**config.mk**
```make
export PLATFORM = ihp-sg13g2
export DESIGN_NAME = ysyx_23060072_mem_arbiter
export DESIGN_NICKNAME = d
export VERILOG_FILES = /design/src/rtl/ysyx_23060072_mem_arbiter.sv
export SDC_FILE = /design/constraint.sdc
export NUM_CORES = 1
export LEC_CHECK = 0
export BUFFER_PORTS_ARGS = -buffer_cell sg13g2_buf_2
export CAP_MARGIN = 20
export CORE_UTILIZATION = 53
export CTS_CLUSTER_SIZE = 6
export DETAILED_ROUTE_END_ITERATION = 10
export GPL_TIMING_DRIVEN = 0
export HOLD_SLACK_MARGIN = 0.03
export PLACE_DENSITY = 0.88
export RECOVER_POWER = 25
export SKIP_CTS_REPAIR_TIMING = 1
export SLEW_MARGIN = 20
export SYNTH_ARGS = -nofsm -noshare
export SYNTH_HDL_FRONTEND = slang
export SYNTH_SLANG_ARGS = --single-unit
```
**constraint.sdc**
```tcl
create_clock -name clk -period 1.5 [get_ports clk]
set_input_delay 0.15 -clock clk [delete_from_list [all_inputs] [get_ports clk]]
set_output_delay 0.15 -clock clk [all_outputs]
set_load 0.02 [all_outputs]
```
**src/rtl/ysyx_23060072_mem_arbiter.sv**
```systemverilog
// ----------------------------------------------------------------------------
// ysyx_23060072_mem_arbiter
//
// Shares one data-memory slave port between the instruction-fetch unit (IFU)
// and the load/store unit (LSU). One transaction is in flight at a time:
// round-robin grant in IDLE, the winning request is latched and presented to
// the slave in ISSUE, and WAIT holds until the slave responds. The response
// is then registered and routed back to the owner as a one-cycle strobe.
//
// Ports
//   clk, rst                 clock (posedge) and synchronous active-high reset
//   ifu_req_valid/ifu_addr   IFU read request; ifu_req_ready = accepted
//   ifu_rsp_valid/_data      IFU read response strobe and held data
//   lsu_req_valid/lsu_wen/lsu_addr/lsu_wdata/lsu_wmask
//                            LSU load/store request; lsu_req_ready = accepted
//   lsu_rsp_valid/_data      LSU response strobe; data is 0 for stores
//   mem_req_*/mem_wen/mem_addr/mem_wdata/mem_wmask
//                            request channel to the memory slave
//   mem_rsp_valid/_data      response channel from the memory slave
//   rsp_err                  response produced by timeout
//   busy                     arbiter is not IDLE
//
// Optional build macro
//   YSYX_23060072_MEM_ARB_TIMEOUT_EN : when defined, a WAIT lasting TIMEOUT
//   cycles without a slave response completes with 32'hDEAD_BEEF and
//   rsp_err=1. When undefined, WAIT waits indefinitely and rsp_err is 0.
// ----------------------------------------------------------------------------
module ysyx_23060072_mem_arbiter #(
   parameter int ADDR_W  = 32,
   parameter int DATA_W  = 32,
   parameter int TIMEOUT = 255
) (
   input  logic                clk,
   input  logic                rst,
   // IFU
   input  logic                ifu_req_valid,
   input  logic [ADDR_W-1:0]   ifu_addr,
   output logic                ifu_req_ready,
   output logic                ifu_rsp_valid,
   output logic [DATA_W-1:0]   ifu_rsp_data,
   // LSU
   input  logic                lsu_req_valid,
   input  logic                lsu_wen,
   input  logic [ADDR_W-1:0]   lsu_addr,
   input  logic [DATA_W-1:0]   lsu_wdata,
   input  logic [DATA_W/8-1:0] lsu_wmask,
   output logic                lsu_req_ready,
   output logic                lsu_rsp_valid,
   output logic [DATA_W-1:0]   lsu_rsp_data,
   // memory slave
   output logic                mem_req_valid,
   input  logic                mem_req_ready,
   output logic                mem_wen,
   output logic [ADDR_W-1:0]   mem_addr,
   output logic [DATA_W-1:0]   mem_wdata,
   output logic [DATA_W/8-1:0] mem_wmask,
   input  logic                mem_rsp_valid,
   input  logic [DATA_W-1:0]   mem_rsp_data,
   // status
   output logic                rsp_err,
   output logic                busy
);

   typedef enum logic [1:0] {
      ST_IDLE  = 2'd0,
      ST_ISSUE = 2'd1,
      ST_WAIT  = 2'd2
   } state_e;

   state_e              state_q, state_d;

   // Owner / last_grant encoding: 0 = IFU, 1 = LSU.
   logic                last_grant_q;
   logic                owner_q;

   // Latched request
   logic                wen_q;
   logic [ADDR_W-1:0]   addr_q;
   logic [DATA_W-1:0]   wdata_q;
   logic [DATA_W/8-1:0] wmask_q;

   // Registered responses
   logic                ifu_rsp_valid_q;
   logic [DATA_W-1:0]   ifu_rsp_data_q;
   logic                lsu_rsp_valid_q;
   logic [DATA_W-1:0]   lsu_rsp_data_q;

   logic                is_idle;
   logic                ifu_grant;
   logic                lsu_grant;
   logic                handshake;
   logic                rsp_done;
   logic                timeout_hit;

   assign is_idle = (state_q == ST_IDLE);

   // On a conflict the requester that did not win last time is preferred;
   // last_grant resets to IFU so the LSU wins the first conflict.
   assign ifu_grant = is_idle && ifu_req_valid && (!lsu_req_valid ||  last_grant_q);
   assign lsu_grant = is_idle && lsu_req_valid && (!ifu_req_valid || !last_grant_q);
   assign handshake = ifu_grant || lsu_grant;

   // Slave responses outside WAIT are ignored.
   assign rsp_done  = (state_q == ST_WAIT) && mem_rsp_valid;

`ifdef YSYX_23060072_MEM_ARB_TIMEOUT_EN
   localparam int CNT_W = ($clog2(TIMEOUT + 1) > 8) ? $clog2(TIMEOUT + 1) : 8;

   logic [CNT_W-1:0] cnt_q;
   logic             rsp_err_q;

   // Counter is 0 in the first WAIT cycle; firing at TIMEOUT-1 makes the
   // timeout response visible TIMEOUT cycles after entering WAIT.
   assign timeout_hit = (state_q == ST_WAIT) && (cnt_q == CNT_W'(TIMEOUT - 1));

   always_ff @(posedge clk) begin
      if (rst) begin
         cnt_q     <= '0;
         rsp_err_q <= 1'b0;
      end else begin
         if (state_q == ST_ISSUE && mem_req_ready) begin
            cnt_q <= '0;
         end else if (state_q == ST_WAIT) begin
            cnt_q <= cnt_q + 1'b1;
         end
         // A real response arriving with the timeout takes precedence.
         rsp_err_q <= timeout_hit && !rsp_done;
      end
   end

   assign rsp_err = rsp_err_q;
`else
   logic unused_cfg;
   assign unused_cfg  = (TIMEOUT == 0);
   assign timeout_hit = 1'b0;
   assign rsp_err     = 1'b0;
`endif

   // ---------------------------------------------------------------- state reg
   always_ff @(posedge clk) begin
      if (rst) begin
         state_q <= ST_IDLE;
      end else begin
         state_q <= state_d;
      end
   end

   // ---------------------------------------------------------- next-state comb
   always_comb begin
      state_d = state_q;
      unique case (state_q)
         ST_IDLE:  if (handshake)                  state_d = ST_ISSUE;
         ST_ISSUE: if (mem_req_ready)              state_d = ST_WAIT;
         ST_WAIT:  if (rsp_done || timeout_hit)    state_d = ST_IDLE;
         default:                                  state_d = ST_IDLE;
      endcase
   end

   // -------------------------------------------------------------- output comb
   always_comb begin
      ifu_req_ready = ifu_grant;
      lsu_req_ready = lsu_grant;
      mem_req_valid = (state_q == ST_ISSUE);
      busy          = !is_idle;
   end

   assign mem_wen       = wen_q;
   assign mem_addr      = addr_q;
   assign mem_wdata     = wdata_q;
   assign mem_wmask     = wmask_q;
   assign ifu_rsp_valid = ifu_rsp_valid_q;
   assign ifu_rsp_data  = ifu_rsp_data_q;
   assign lsu_rsp_valid = lsu_rsp_valid_q;
   assign lsu_rsp_data  = lsu_rsp_data_q;

   // ------------------------------------------------ request latch / response
   always_ff @(posedge clk) begin
      if (rst) begin
         last_grant_q    <= 1'b0;
         owner_q         <= 1'b0;
         wen_q           <= 1'b0;
         addr_q          <= '0;
         wdata_q         <= '0;
         wmask_q         <= '0;
         ifu_rsp_valid_q <= 1'b0;
         ifu_rsp_data_q  <= '0;
         lsu_rsp_valid_q <= 1'b0;
         lsu_rsp_data_q  <= '0;
      end else begin
         if (handshake) begin
            owner_q      <= lsu_grant;
            last_grant_q <= lsu_grant;
            if (lsu_grant) begin
               wen_q   <= lsu_wen;
               addr_q  <= lsu_addr;
               wdata_q <= lsu_wdata;
               wmask_q <= lsu_wmask;
            end else begin
               wen_q   <= 1'b0;
               addr_q  <= ifu_addr;
               wdata_q <= '0;
               wmask_q <= '0;
            end
         end

         // Strobes are single-cycle; data registers hold until overwritten.
         ifu_rsp_valid_q <= 1'b0;
         lsu_rsp_valid_q <= 1'b0;

         if (rsp_done) begin
            if (owner_q) begin
               lsu_rsp_valid_q <= 1'b1;
               lsu_rsp_data_q  <= wen_q ? '0 : mem_rsp_data;
            end else begin
               ifu_rsp_valid_q <= 1'b1;
               ifu_rsp_data_q  <= mem_rsp_data;
            end
         end else if (timeout_hit) begin
            if (owner_q) begin
               lsu_rsp_valid_q <= 1'b1;
               lsu_rsp_data_q  <= DATA_W'(32'hDEAD_BEEF);
            end else begin
               ifu_rsp_valid_q <= 1'b1;
               ifu_rsp_data_q  <= DATA_W'(32'hDEAD_BEEF);
            end
         end
      end
   end

endmodule

```
; Word-level counts from Yosys, hierarchy flattened
; Cells that the tools add are included.
[op_classes]
eq_ne = 5
n_mux = 15
bitwise = 2
n_reduce_logical = 17
[ops]
columns = op, n
row1 = 2-to-1 mux 32 bit, 7
row2 = 2-to-1 mux 2 bit, 3
row3 = one-hot mux 2 bit (3 select lines), 1
row4 = logical AND 1 bit, 5
row5 = logical NOT 1 bit, 4
row6 = 2-to-1 mux 4 bit, 1
row7 = != test 2 x 1 -> 1 bit (second input constant), 2
row8 = AND reduction 2 bit, 2
row9 = logical OR 1 bit, 3
row10 = 2-to-1 mux 1 bit, 3
row11 = AND reduction 3 bit, 1
row12 = == test 2 x 1 -> 1 bit (second input constant), 1
row13 = == test 2 bit (second input constant), 1
row14 = logical NOT 2 bit, 1
row15 = != test 2 bit (second input constant), 1
row16 = NOT 1 bit, 2
row17 = OR reduction 2 bit, 1
[word_totals]
reg_bits = 138
input_bits = 139
out_inout_bits = 140
elab_cells = 49

; Longest topological paths before layout
; Gate-level depths: netlist (run 1).
[depth]
word_depth = 6
depth_mapped = 8
ltp_nobuf = 5

; Least setup slack after synthesis (run 1)
; Ideal clock, no wire load.
[synth_timing]
kind = register -> register
startpoint = reg state_q[1]
endpoint = reg addr_q[10], in the netlist mem_addr[10]
setup_ps = 138
t_arrival_ps = 835
required_time_ps = 1362
setup_slack_ps = 527
stages_incl_launch_ff = 9
n_path_buf = 3
period_less_slack_ps = 973
path_cell_list = dfrbpq_1 > buf_8 > nor2_2 > nand3_1 > buf_4 > inv_16 > buf_16 > a21oi_2 > a221oi_1
[synth_via]
elab_chain_len = 4
elab_cells_between_ends = 7
cone_classes = 1 x mux / 6 x reduce/logical
[synth_rtl]
columns = item, line_no
row1 = start: declaration, 70  ; state_e state_q, state_d;
row2 = start signal: assignment, 144  ; state_q <= state_d;
row3 = logical NOT 2 bit (*), 95  ; assign is_idle = (state_q == ST_IDLE);
row4 = "logical AND 1 bit, on equally long branches (2 in series)", "100, 99"
row5 = 2-to-1 mux 32 bit or logical OR 1 bit (tied branches), "193, 101"
row6 = end signal: assignment, 195  ; addr_q <= lsu_addr;
row7 = end signal: assignment, 200  ; addr_q <= ifu_addr;
row8 = end: declaration, 78  ; logic [ADDR_W-1:0] addr_q;
; Every way passes the cells marked *; elsewhere a longest branch is shown, timed or not.
; A chain may end at the register's enable or synchronous reset.

; Final worst setup path (run 1)
[layout_timing]
startpoint = reg state_q[1]
endpoint = reg addr_q[15], in the netlist mem_addr[15]
; The elaborated chain is that of the path after synthesis.

==> flow_summary_export.csv, run 1 <==
group,metric,value,unit
finish,fin_area,18400,um^2
routing,dr_total_vias,7542,
finish,mostFrequentLayoutCells,"buf_2 (234), dfrbpq_1 (138), tiehi (138)",
finish,final_util,0.915,
synthesis,ys_seq_area_frac,0.613,
power,power.density,613,nW/um^2
clocking,cts_tree,"done",
finish,seq_area,6760,um^2
timing,slew-limit-headroom,0.817,
worst_setup_path,cp_max_fo,8,
die,die_y,179,um
synthesis,syn_inst,581,
timing,fin_skew,0.0174,ns
clocking,cts_max_level,5,
finish,drive_gt1_frac,0.269,
routing,drc,0,
grt,antenna_found_initial,0,
finish,synthToLayoutAreaGrowth,66.9,%
timing,maxSlewViolCount,0,
worst_setup_path,end_kind,"flop",
clocking,worstSkewPairLatency,0.37,ns
placed_design,place_area,14900,um^2
timing,final.period_utilization,1.01,
placed_design,post-dp-hpwl,23900,um
outcome,status,"finished with violations",
power,p_total,0.0113,W
die,dieArea,32200,um^2
clocking,cts_buffer_depth,3,
timing,hold_violations,0,
finish,multi_input_area,3160,um^2
routing,wl,43000,um
routing,dr.pass1.iters,7,
worst_setup_path,crit_chain,"buf_8 -> nor2_2 -> nand3_1 -> buf_4 -> inv_16 -> buf_16 -> buf_1 -> a21oi_2 -> a221oi_1",
routing,wire_per_inst,35.0,um
die,ioPinCount,279,
timing,finalSetupViolations,3,
power,power_leakage,318,nW
worst_setup_path,arrival,1.71,ns
die,die_w,179,um
die,initial_core_util,0.548,
timing,whs,0.0123,ns
finish,n_fill_cell,517,
clocking,path_clk_slew,0.03,ns
synthesis,synth_area_per_cell,19.0,um^2
routing,ant_nets,0,
clocking,cts_buffers,49,
die,taps,0,
finish,antenna_cells,0,
clocking,clock_sinks,138,
flow_run,max_cap_violations,0,
grt,first_global_vias,6152,
placed_design,place_congestion,0.566,
synthesis,ys_ff_latch,138,
placed_design,io_buffers,276,
power,ir_worst_vdd,7.92,mV
synthesis,yosys_warnings,1,
routing,dr.first_iter.drc_count,793,
grt,grt_pass1_wl,45500,um
die,core_area,20100,um^2
timing,drv_fanout,1,
worst_setup_path,critical_path.startpoint_type,"flop",
grt,grt_max_degree,17,
synthesis,netlist_area,11000,um^2
routing,via_per_inst,6.14,
outcome,failed_checks,"max-fanout violations, negative setup slack",
synthesis,yosysUniqueCellTypes,25,
timing,worst_slew_pin_slew,0.458,ns
worst_setup_path,slowest_delay,0.25,ns
worst_setup_path,slowest_stage,"buf_1",
worst_setup_path,critPathKind,"reg -> reg",
timing,max_freq,661,MHz
die,rows,37,
worst_setup_path,required,1.69,ns
timing,layout_setup_ws,-0.0132,ns
finish,mostFrequentLayoutCell,"buf_2",
grt,grt_usage,0.127,
finish,nets,1359,
grt,grt_overflow,0,
synthesis,synthFlopType,"dfrbpq_1",
clocking,root_buffer,"buf_8",
min_path,hold_path.class,"in -> reg",
timing,fin_crit,1.51,ns
## flip-flops by register name, summed over array words and instances (netlist names), 2 cells and up
signal        flops
state_q           2
mem_wdata        32
mem_addr         32
mem_wmask         4
lsu_rsp_data     32
ifu_rsp_data     32
## per-stage QoR
stage / setup TNS (ns) / setup slack (ns) / cells
after floorplan: 0 / 0.527 / 718
after global placement: 0 / 0.372 / 994
after detailed placement: -0.00612 / -0.00612 / 1039
after CTS: -0.0302 / -0.0188 / 1098
after global routing: -0.528 / -0.0947 / 1228
final: -0.0193 / -0.0132 / 1228
## Yosys cell counts, types with 4 or more instances
library cell	count	share of area
a21oi_2	30	0.039
nand2_1	99	0.065
a21oi_1	38	0.031
inv_1	66	0.033
buf_16	4	0.016
a221oi_1	32	0.042
buf_2	23	0.019
nor2_1	41	0.027
buf_8	8	0.017
buf_1	14	0.0092
dfrbpq_1	138	0.61
a22oi_1	70	0.069
## cells by family after synthesis
family	share of synthesized area
flip-flops	0.613
other	0.00132
AND/OR/NAND/NOR	0.104
AO/OA/AOI/OAI	0.182
buffers and inverters	0.100
## worst max-delay path, delay by kind of cell, from the launching register on
kind / cells / cell delay (ns)
buffers and inverters: 5 / 0.60
AO/OA/AOI/OAI: 2 / 0.33
AND/OR/NAND/NOR: 2 / 0.23
flip-flops: 1 / 0.18
## routing by layer
layer / up-vias / wire (um) / global-route usage
Metal5: - / 17 / 0
Metal4: 6 / 5250 / 0.00631
Metal3: 675 / 16400 / 0.198
Metal2: 3611 / 21400 / 0.319
Metal1: 3250 / - / -
## report_power, final
group	internal, W	switching [W]	total (W)
combinational	0.000591	0.000749	0.00134
sequential	0.00522	0.0000758	0.00530
clock	0.00318	0.00148	0.00466
total	0.00899	0.00231	0.0113
## cell type report
type	instances	area share
flip-flops and latches	138	0.367
repair buffers	451	0.263
multi-input cells	323	0.171
clock buffers	49	0.0816
tie cells	139	0.0548
plain buffers	51	0.0384
inverters	67	0.0214
clock inverters	10	0.00295
## path summary, 6_finish.rpt
check	slack [ns]	end	cells after the start	start
hold / removal	0.01	mem_wmask[2]	3	lsu_wmask[2]
setup / recovery	-0.01	mem_addr[15]	9	state_q[1]
hold reg to reg	0.30	ifu_rsp_data[24]	2	ifu_rsp_data[24]
setup reg to reg	-0.01	mem_addr[15]	9	state_q[1]
No activity file was read; power rests on OpenSTA's default activity.
==> run 2, diff against run 1 <==
--- a/config.mk
+++ b/config.mk
@@ -7,12 +7,13 @@
 export LEC_CHECK = 0
 export BUFFER_PORTS_ARGS = -buffer_cell sg13g2_buf_2
 export CAP_MARGIN = 20
-export CORE_UTILIZATION = 53
+export CORE_UTILIZATION = 54
+export CTS_BUF_LIST = sg13g2_buf_4
 export CTS_CLUSTER_SIZE = 6
 export DETAILED_ROUTE_END_ITERATION = 10
 export GPL_TIMING_DRIVEN = 0
 export HOLD_SLACK_MARGIN = 0.03
-export PLACE_DENSITY = 0.88
+export PLACE_DENSITY = 0.89
 export RECOVER_POWER = 25
 export SKIP_CTS_REPAIR_TIMING = 1
 export SLEW_MARGIN = 20
==> constraint.sdc (replaced) <==
create_clock -name clk -period 1.78 [get_ports clk]
set_input_delay 0.178 -clock clk [delete_from_list [all_inputs] [get_ports clk]]
set_output_delay 0.178 -clock clk [all_outputs]
set_load 0.02 [all_outputs]
==> run 2 against run 1 <==
The flow finishes with violations (max-fanout violations). Via count decreased by 1.2%. Sequential power shrank 16%. Cell count barely moved. Sequential share of layout area is 1.6 points higher. Clock skew fell by 0.0025 ns. Combinational power is 16% lower. Flip-flop and latch count unchanged. Clock power is 58% lower.
==> flow_summary_export.csv, run 2 (same netlist as run 1, synthesis figures left out) <==
group,metric,value,unit
outcome,status,"finished with violations",
outcome,failed_checks,"max-fanout violations",
power,netSwitchingPower,0.00161,W
grt,first_global_vias,6068,
clocking,cts_buffers,49,
worst_setup_path,path_common_cell,"buf_8",
grt,antenna_found_initial,0,
finish,mostFrequentLayoutCell,"buf_2",
placed_design,place_congestion,0.565,
finish,mostFrequentLayoutCells,"buf_2 (232), dfrbpq_1 (138), tiehi (138)",
finish,antenna_cells,0,
power,pwr-share-seq,0.591,
placed_design,io_buffers,276,
worst_setup_path,reg2reg_from,"state_q[0]",
timing,worst_slew_pin_slew,0.477,ns
min_path,hold_end,"mem_addr[28]",
timing,rsz0062_at_grt,"no",
die,rows,37,
clocking,worstSkewPairLatency,0.39,ns
worst_setup_path,cp_num_buf_inv,6,
worst_setup_path,reg2reg_slack,0.16,ns
timing,fin_skew,0.0149,ns
die,taps,0,
die,die_w,178,um
grt,grt_pass1_wl,44200,um
timing,maxSlewViolCount,0,
timing,hold_violations,0,
timing,slew-limit-headroom,0.810,
flow_run,max_cap_violations,0,
timing,tns,0,ns
min_path,min_path_cells,3,
worst_setup_path,rr_endpoint,"mem_addr[0]",
worst_setup_path,cpLargestDelayFamily,"buffers and inverters",
routing,dr.pass1.iters,7,
worst_setup_path,critical_path.startpoint_type,"flop",
finish,final_util,0.885,
finish,n_fill_cell,584,
die,ioPinCount,279,
worst_setup_path,critPathKind,"reg -> out",
clocking,cts_tree,"done",
die,initial_core_util,0.554,
die,dieArea,31700,um^2
placed_design,post-dp-hpwl,24500,um
routing,drc,0,
power,power.density,426,nW/um^2
worst_setup_path,end_kind,"primary output",
timing,finalSetupViolations,0,
worst_setup_path,cp_max_fo,8,
routing,wl,41200,um
grt,grt_usage,0.125,
routing,dr_total_vias,7455,
routing,via_per_inst,6.07,
timing,max_freq,609,MHz
worst_setup_path,arrival,1.46,ns
clocking,cts_max_level,5,
routing,dr.first_iter.drc_count,737,
die,core_area,19900,um^2
power,comb_power_share,0.149,
worst_setup_path,required,1.60,ns
clocking,path_clk_slew,0.04,ns
clocking,cts_buffer_depth,3,
timing,final.period_utilization,0.923,
die,die_y,178,um
min_path,worstHoldStart,"lsu_addr[28]",
power,ir_worst_vdd,8.57,mV
finish,drive_gt1_frac,0.267,
min_path,hold_path.class,"in -> reg",
timing,fin_crit,1.64,ns
power,internal-power,0.00591,W
power,power_leakage,319,nW
routing,wire_per_inst,33.5,um
grt,grt_max_degree,17,
grt,grt_overflow,0,
power,power_frac_clock,0.259,
timing,drv_fanout,1,
finish,synthToLayoutAreaGrowth,59.9,%
worst_setup_path,slowest_stage,"dfrbpq_1",
worst_setup_path,slowest_delay,0.18,ns
finish,nets,1360,
clocking,root_buffer,"buf_4",
worst_setup_path,rr_worst_depth,9,
routing,ant_nets,0,
worst_setup_path,crit_chain,"buf_8 -> nor2_2 -> nand3_1 -> buf_4 -> inv_16 -> buf_8 -> buf_1 -> buf_2",
clocking,clock_sinks,138,
power,p_sw_frac,0.215,
==> run 2: worst max path at each step <==
stage,startpoint,endpoint,slack [ns],cells past startpoint
after floorplan,state_q[1],mem_addr[10],0.81,8
after global placement,mem_rsp_valid,lsu_rsp_data[5],0.65,6
after detailed placement,state_q[1],mem_addr[28],0.28,10
after CTS,state_q[1],lsu_req_ready,0.18,8
after global routing,state_q[0],mem_addr[0],0.04,9
final,state_q[1],lsu_req_ready,0.14,8
==> run 2: stage by stage <==
step	hold WS [ns]	instance area (um^2)	std cells	total power (W)	worst slack [ns]
after CTS	-0.0300	15600	1098	0.00717	0.181
after global routing	0.0205	17600	1229	0.00772	0.0384
after floorplan	0.284	12000	718	0.00496	0.807
after detailed placement	0.290	14900	1039	0.00535	0.278
after global placement	0.286	14500	994	0.00528	0.647
final	0.0390	17600	1229	0.00753	0.138
==> run 2: metal layers <==
metal | part of all wire | wire (um) | vias up | track usage
Metal5 | 0.0011 | 44 | - | 0
Metal4 | 0.12 | 4940 | 10 | 0.00271
Metal3 | 0.38 | 15500 | 608 | 0.191
Metal2 | 0.50 | 20700 | 3596 | 0.320
Metal1 | - | - | 3241 | -
==> run 2: cell type report <==
cell class	instances	area, um^2	area share
tie cells	139	1010	0.0572
plain buffers	51	708	0.0401
repair buffers	452	4850	0.275
flip-flops and latches	138	6760	0.383
multi-input cells	323	3160	0.179
clock inverters	10	54.4	0.00308
inverters	67	394	0.0223
clock buffers	49	711	0.0403
==> run 2: power groups by stage <==
stage          Combinational, W  Sequential, W  Clock, W
3_5_place_dp           0.000867        0.00448         0
3_3_place_gp           0.000807        0.00448         0
4_1_cts                0.000873        0.00444   0.00186
2_1_floorplan          0.000396        0.00456         0
5_1_grt                 0.00118        0.00445   0.00208
6_report                0.00112        0.00445   0.00195
==> run 2: worst register-to-register path: cells and delay by family (launching register included) <==
| kind | cells | stage delay, ns |
|---|---|---|
| buffers and inverters | 5 | 0.81 |
| and+or+nand+nor | 1 | 0.09 |
| DFF | 1 | 0.25 |
| AOI/OAI and AO/OA | 3 | 0.33 |
==> run 3, diff against run 2 <==
--- a/config.mk
+++ b/config.mk
@@ -13,6 +13,7 @@
 export DETAILED_ROUTE_END_ITERATION = 10
 export GPL_TIMING_DRIVEN = 0
 export HOLD_SLACK_MARGIN = 0.03
+export MAX_ROUTING_LAYER = Metal4
 export PLACE_DENSITY = 0.89
 export RECOVER_POWER = 25
 export SKIP_CTS_REPAIR_TIMING = 1
==> run 3 against run 2 <==
The run still ends with max-fanout violations unresolved. Clock power about the same. Maximum frequency down 0.44%. Critical path depth rose by 1. Power about the same. Count of clock-buffer cells in the layout unchanged. Die area unchanged. Sequential share of layout area about the same. Critical endpoint is now mem_addr[0]. Largest power group unchanged.
==> flow_summary_export.csv, run 3 (same netlist as run 1, synthesis figures left out) <==
group,metric,value,unit
power,power_leakage,318,nW
grt,grt_max_degree,17,
grt,first_global_vias,6115,
worst_setup_path,slowest_stage,"dfrbpq_1",
power,ir_worst_vdd,8.55,mV
power,p_total,0.00752,W
routing,dr_total_vias,7393,
timing,drv_fanout,1,
worst_setup_path,critical_path.startpoint_type,"flop",
worst_setup_path,end_kind,"flop",
routing,drc,0,
timing,slew-limit-headroom,0.813,
clocking,clock_sinks,138,
worst_setup_path,reg2reg_from,"state_q[0]",
finish,antenna_cells,0,
routing,wl,40900,um
timing,final.period_utilization,0.927,
min_path,hold_path.class,"in -> reg",
outcome,failed_checks,"max-fanout violations",
routing,wl_metal2,20200,um
grt,grt_overflow,0,
die,die_y,178,um
die,taps,0,
grt,grt_usage,0.172,
outcome,status,"finished with violations",
placed_design,post-dp-hpwl,24500,um
worst_setup_path,rr_endpoint,"mem_addr[0]",
grt,antenna_found_initial,0,
routing,wire_per_inst,33.3,um
die,dieArea,31700,um^2
finish,mostFrequentLayoutCell,"buf_2",
die,core_area,19900,um^2
routing,route.metal4.wl,5190,um
routing,via_per_inst,6.02,
finish,nets,1359,
timing,fin_skew,0.0173,ns
routing,dr.first_iter.drc_count,795,
clocking,cts_tree,"done",
finish,final_util,0.884,
min_path,worstHoldStart,"lsu_addr[1]",
worst_setup_path,slowest_delay,0.24,ns
worst_setup_path,reg2reg_slack,0.13,ns
clocking,root_buffer,"buf_4",
flow_run,max_cap_violations,0,
routing,wl_metal3,15500,um
die,ioPinCount,279,
clocking,path_clk_slew,0.05,ns
clocking,cts_max_level,5,
die,initial_core_util,0.554,
die,rows,37,
placed_design,place_congestion,0.712,
worst_setup_path,rr_worst_depth,9,
clocking,cts_buffer_depth,3,
worst_setup_path,endpoint,"mem_addr[0]",
routing,ant_nets,0,
timing,fin_crit,1.65,ns
finish,multi_input_area,3160,um^2
finish,synthToLayoutAreaGrowth,59.7,%
timing,max_freq,606,MHz
worst_setup_path,cp_max_fo,8,
worst_setup_path,setup.worst_path.start,"state_q[0]",
clocking,worstSkewPairLatency,0.39,ns
die,die_w,178,um
placed_design,io_buffers,276,
worst_setup_path,crit_chain,"nor2_2 -> o21ai_1 -> buf_2 -> buf_8 -> buf_1 -> buf_4 -> buf_1 -> a21oi_1 -> a221oi_1",
timing,finalSetupViolations,0,
timing,hold_violations,0,
power,power.density,427,nW/um^2
finish,drive_gt1_frac,0.267,
worst_setup_path,arrival,1.86,ns
timing,tns,0,ns
clocking,cts_buffers,49,
finish,mostFrequentLayoutCells,"buf_2 (232), dfrbpq_1 (138), tiehi (138)",
timing,worst_slew_pin_slew,0.469,ns
finish,n_fill_cell,593,
worst_setup_path,path_common_cell,"buf_1",
worst_setup_path,required,1.99,ns
timing,maxSlewViolCount,0,
timing,rsz0062_at_grt,"no",
worst_setup_path,critPathKind,"reg -> reg",
routing,dr.pass1.iters,5,
finish,seq_area,6760,um^2
grt,grt_pass1_wl,44300,um
run 3: cell types whose count changed in the layout (fill, tap and decap cells not counted), sizes merged:
cell	change
dlygate4sd3	-1
run 3: layout make-up:
cell class              count  share of cell area
flip-flops and latches    138               0.383
clock buffers              49              0.0403
tie cells                 139              0.0572
multi-input cells         323               0.179
repair buffers            451               0.274
inverters                  67              0.0223
clock inverters            10             0.00309
plain buffers              51              0.0401
run 3: worst min-delay path by stage:
| stage | end | slack, ns | cells after the start |
|---|---|---|---|
| 2_1_floorplan | ifu_rsp_data[0] | 0.28 | 2 |
| 3_3_place_gp | ifu_rsp_data[6] | 0.29 | 2 |
| 3_5_place_dp | ifu_rsp_data[5] | 0.29 | 2 |
| 4_1_cts | ifu_rsp_data[29] | -0.03 | 3 |
| 5_1_grt | mem_addr[28] | 0.02 | 3 |
| 6_report | mem_addr[1] | 0.04 | 3 |
run 3: report_power, final:
group          internal, W  switching (W)
sequential         0.00438      0.0000633
combinational     0.000501       0.000616
clock              0.00102       0.000937
run 3: metrics by stage:
stage                     worst slack (ns)  cell area, um^2  std cells  hold WS (ns)
final                                0.131            17600       1228        0.0356
after global routing                0.0236            17600       1228        0.0231
after CTS                            0.181            15600       1098       -0.0300
after detailed placement             0.278            14900       1039         0.290
after global placement               0.647            14500        994         0.286
after floorplan                      0.807            12000        718         0.284
run 3: routing by layer:
metal   part of all wire  GRT usage
Metal5                 0          -
Metal3              0.38      0.191
Metal2              0.49      0.317
Metal4              0.13    0.00271
run 3: worst max-delay path: cells and delay by family, from the launching register on:
family | cells | cell delay, ns
compound gates | 3 | 0.35
buf+inv | 5 | 0.82
flops | 1 | 0.24
simple gates | 1 | 0.08
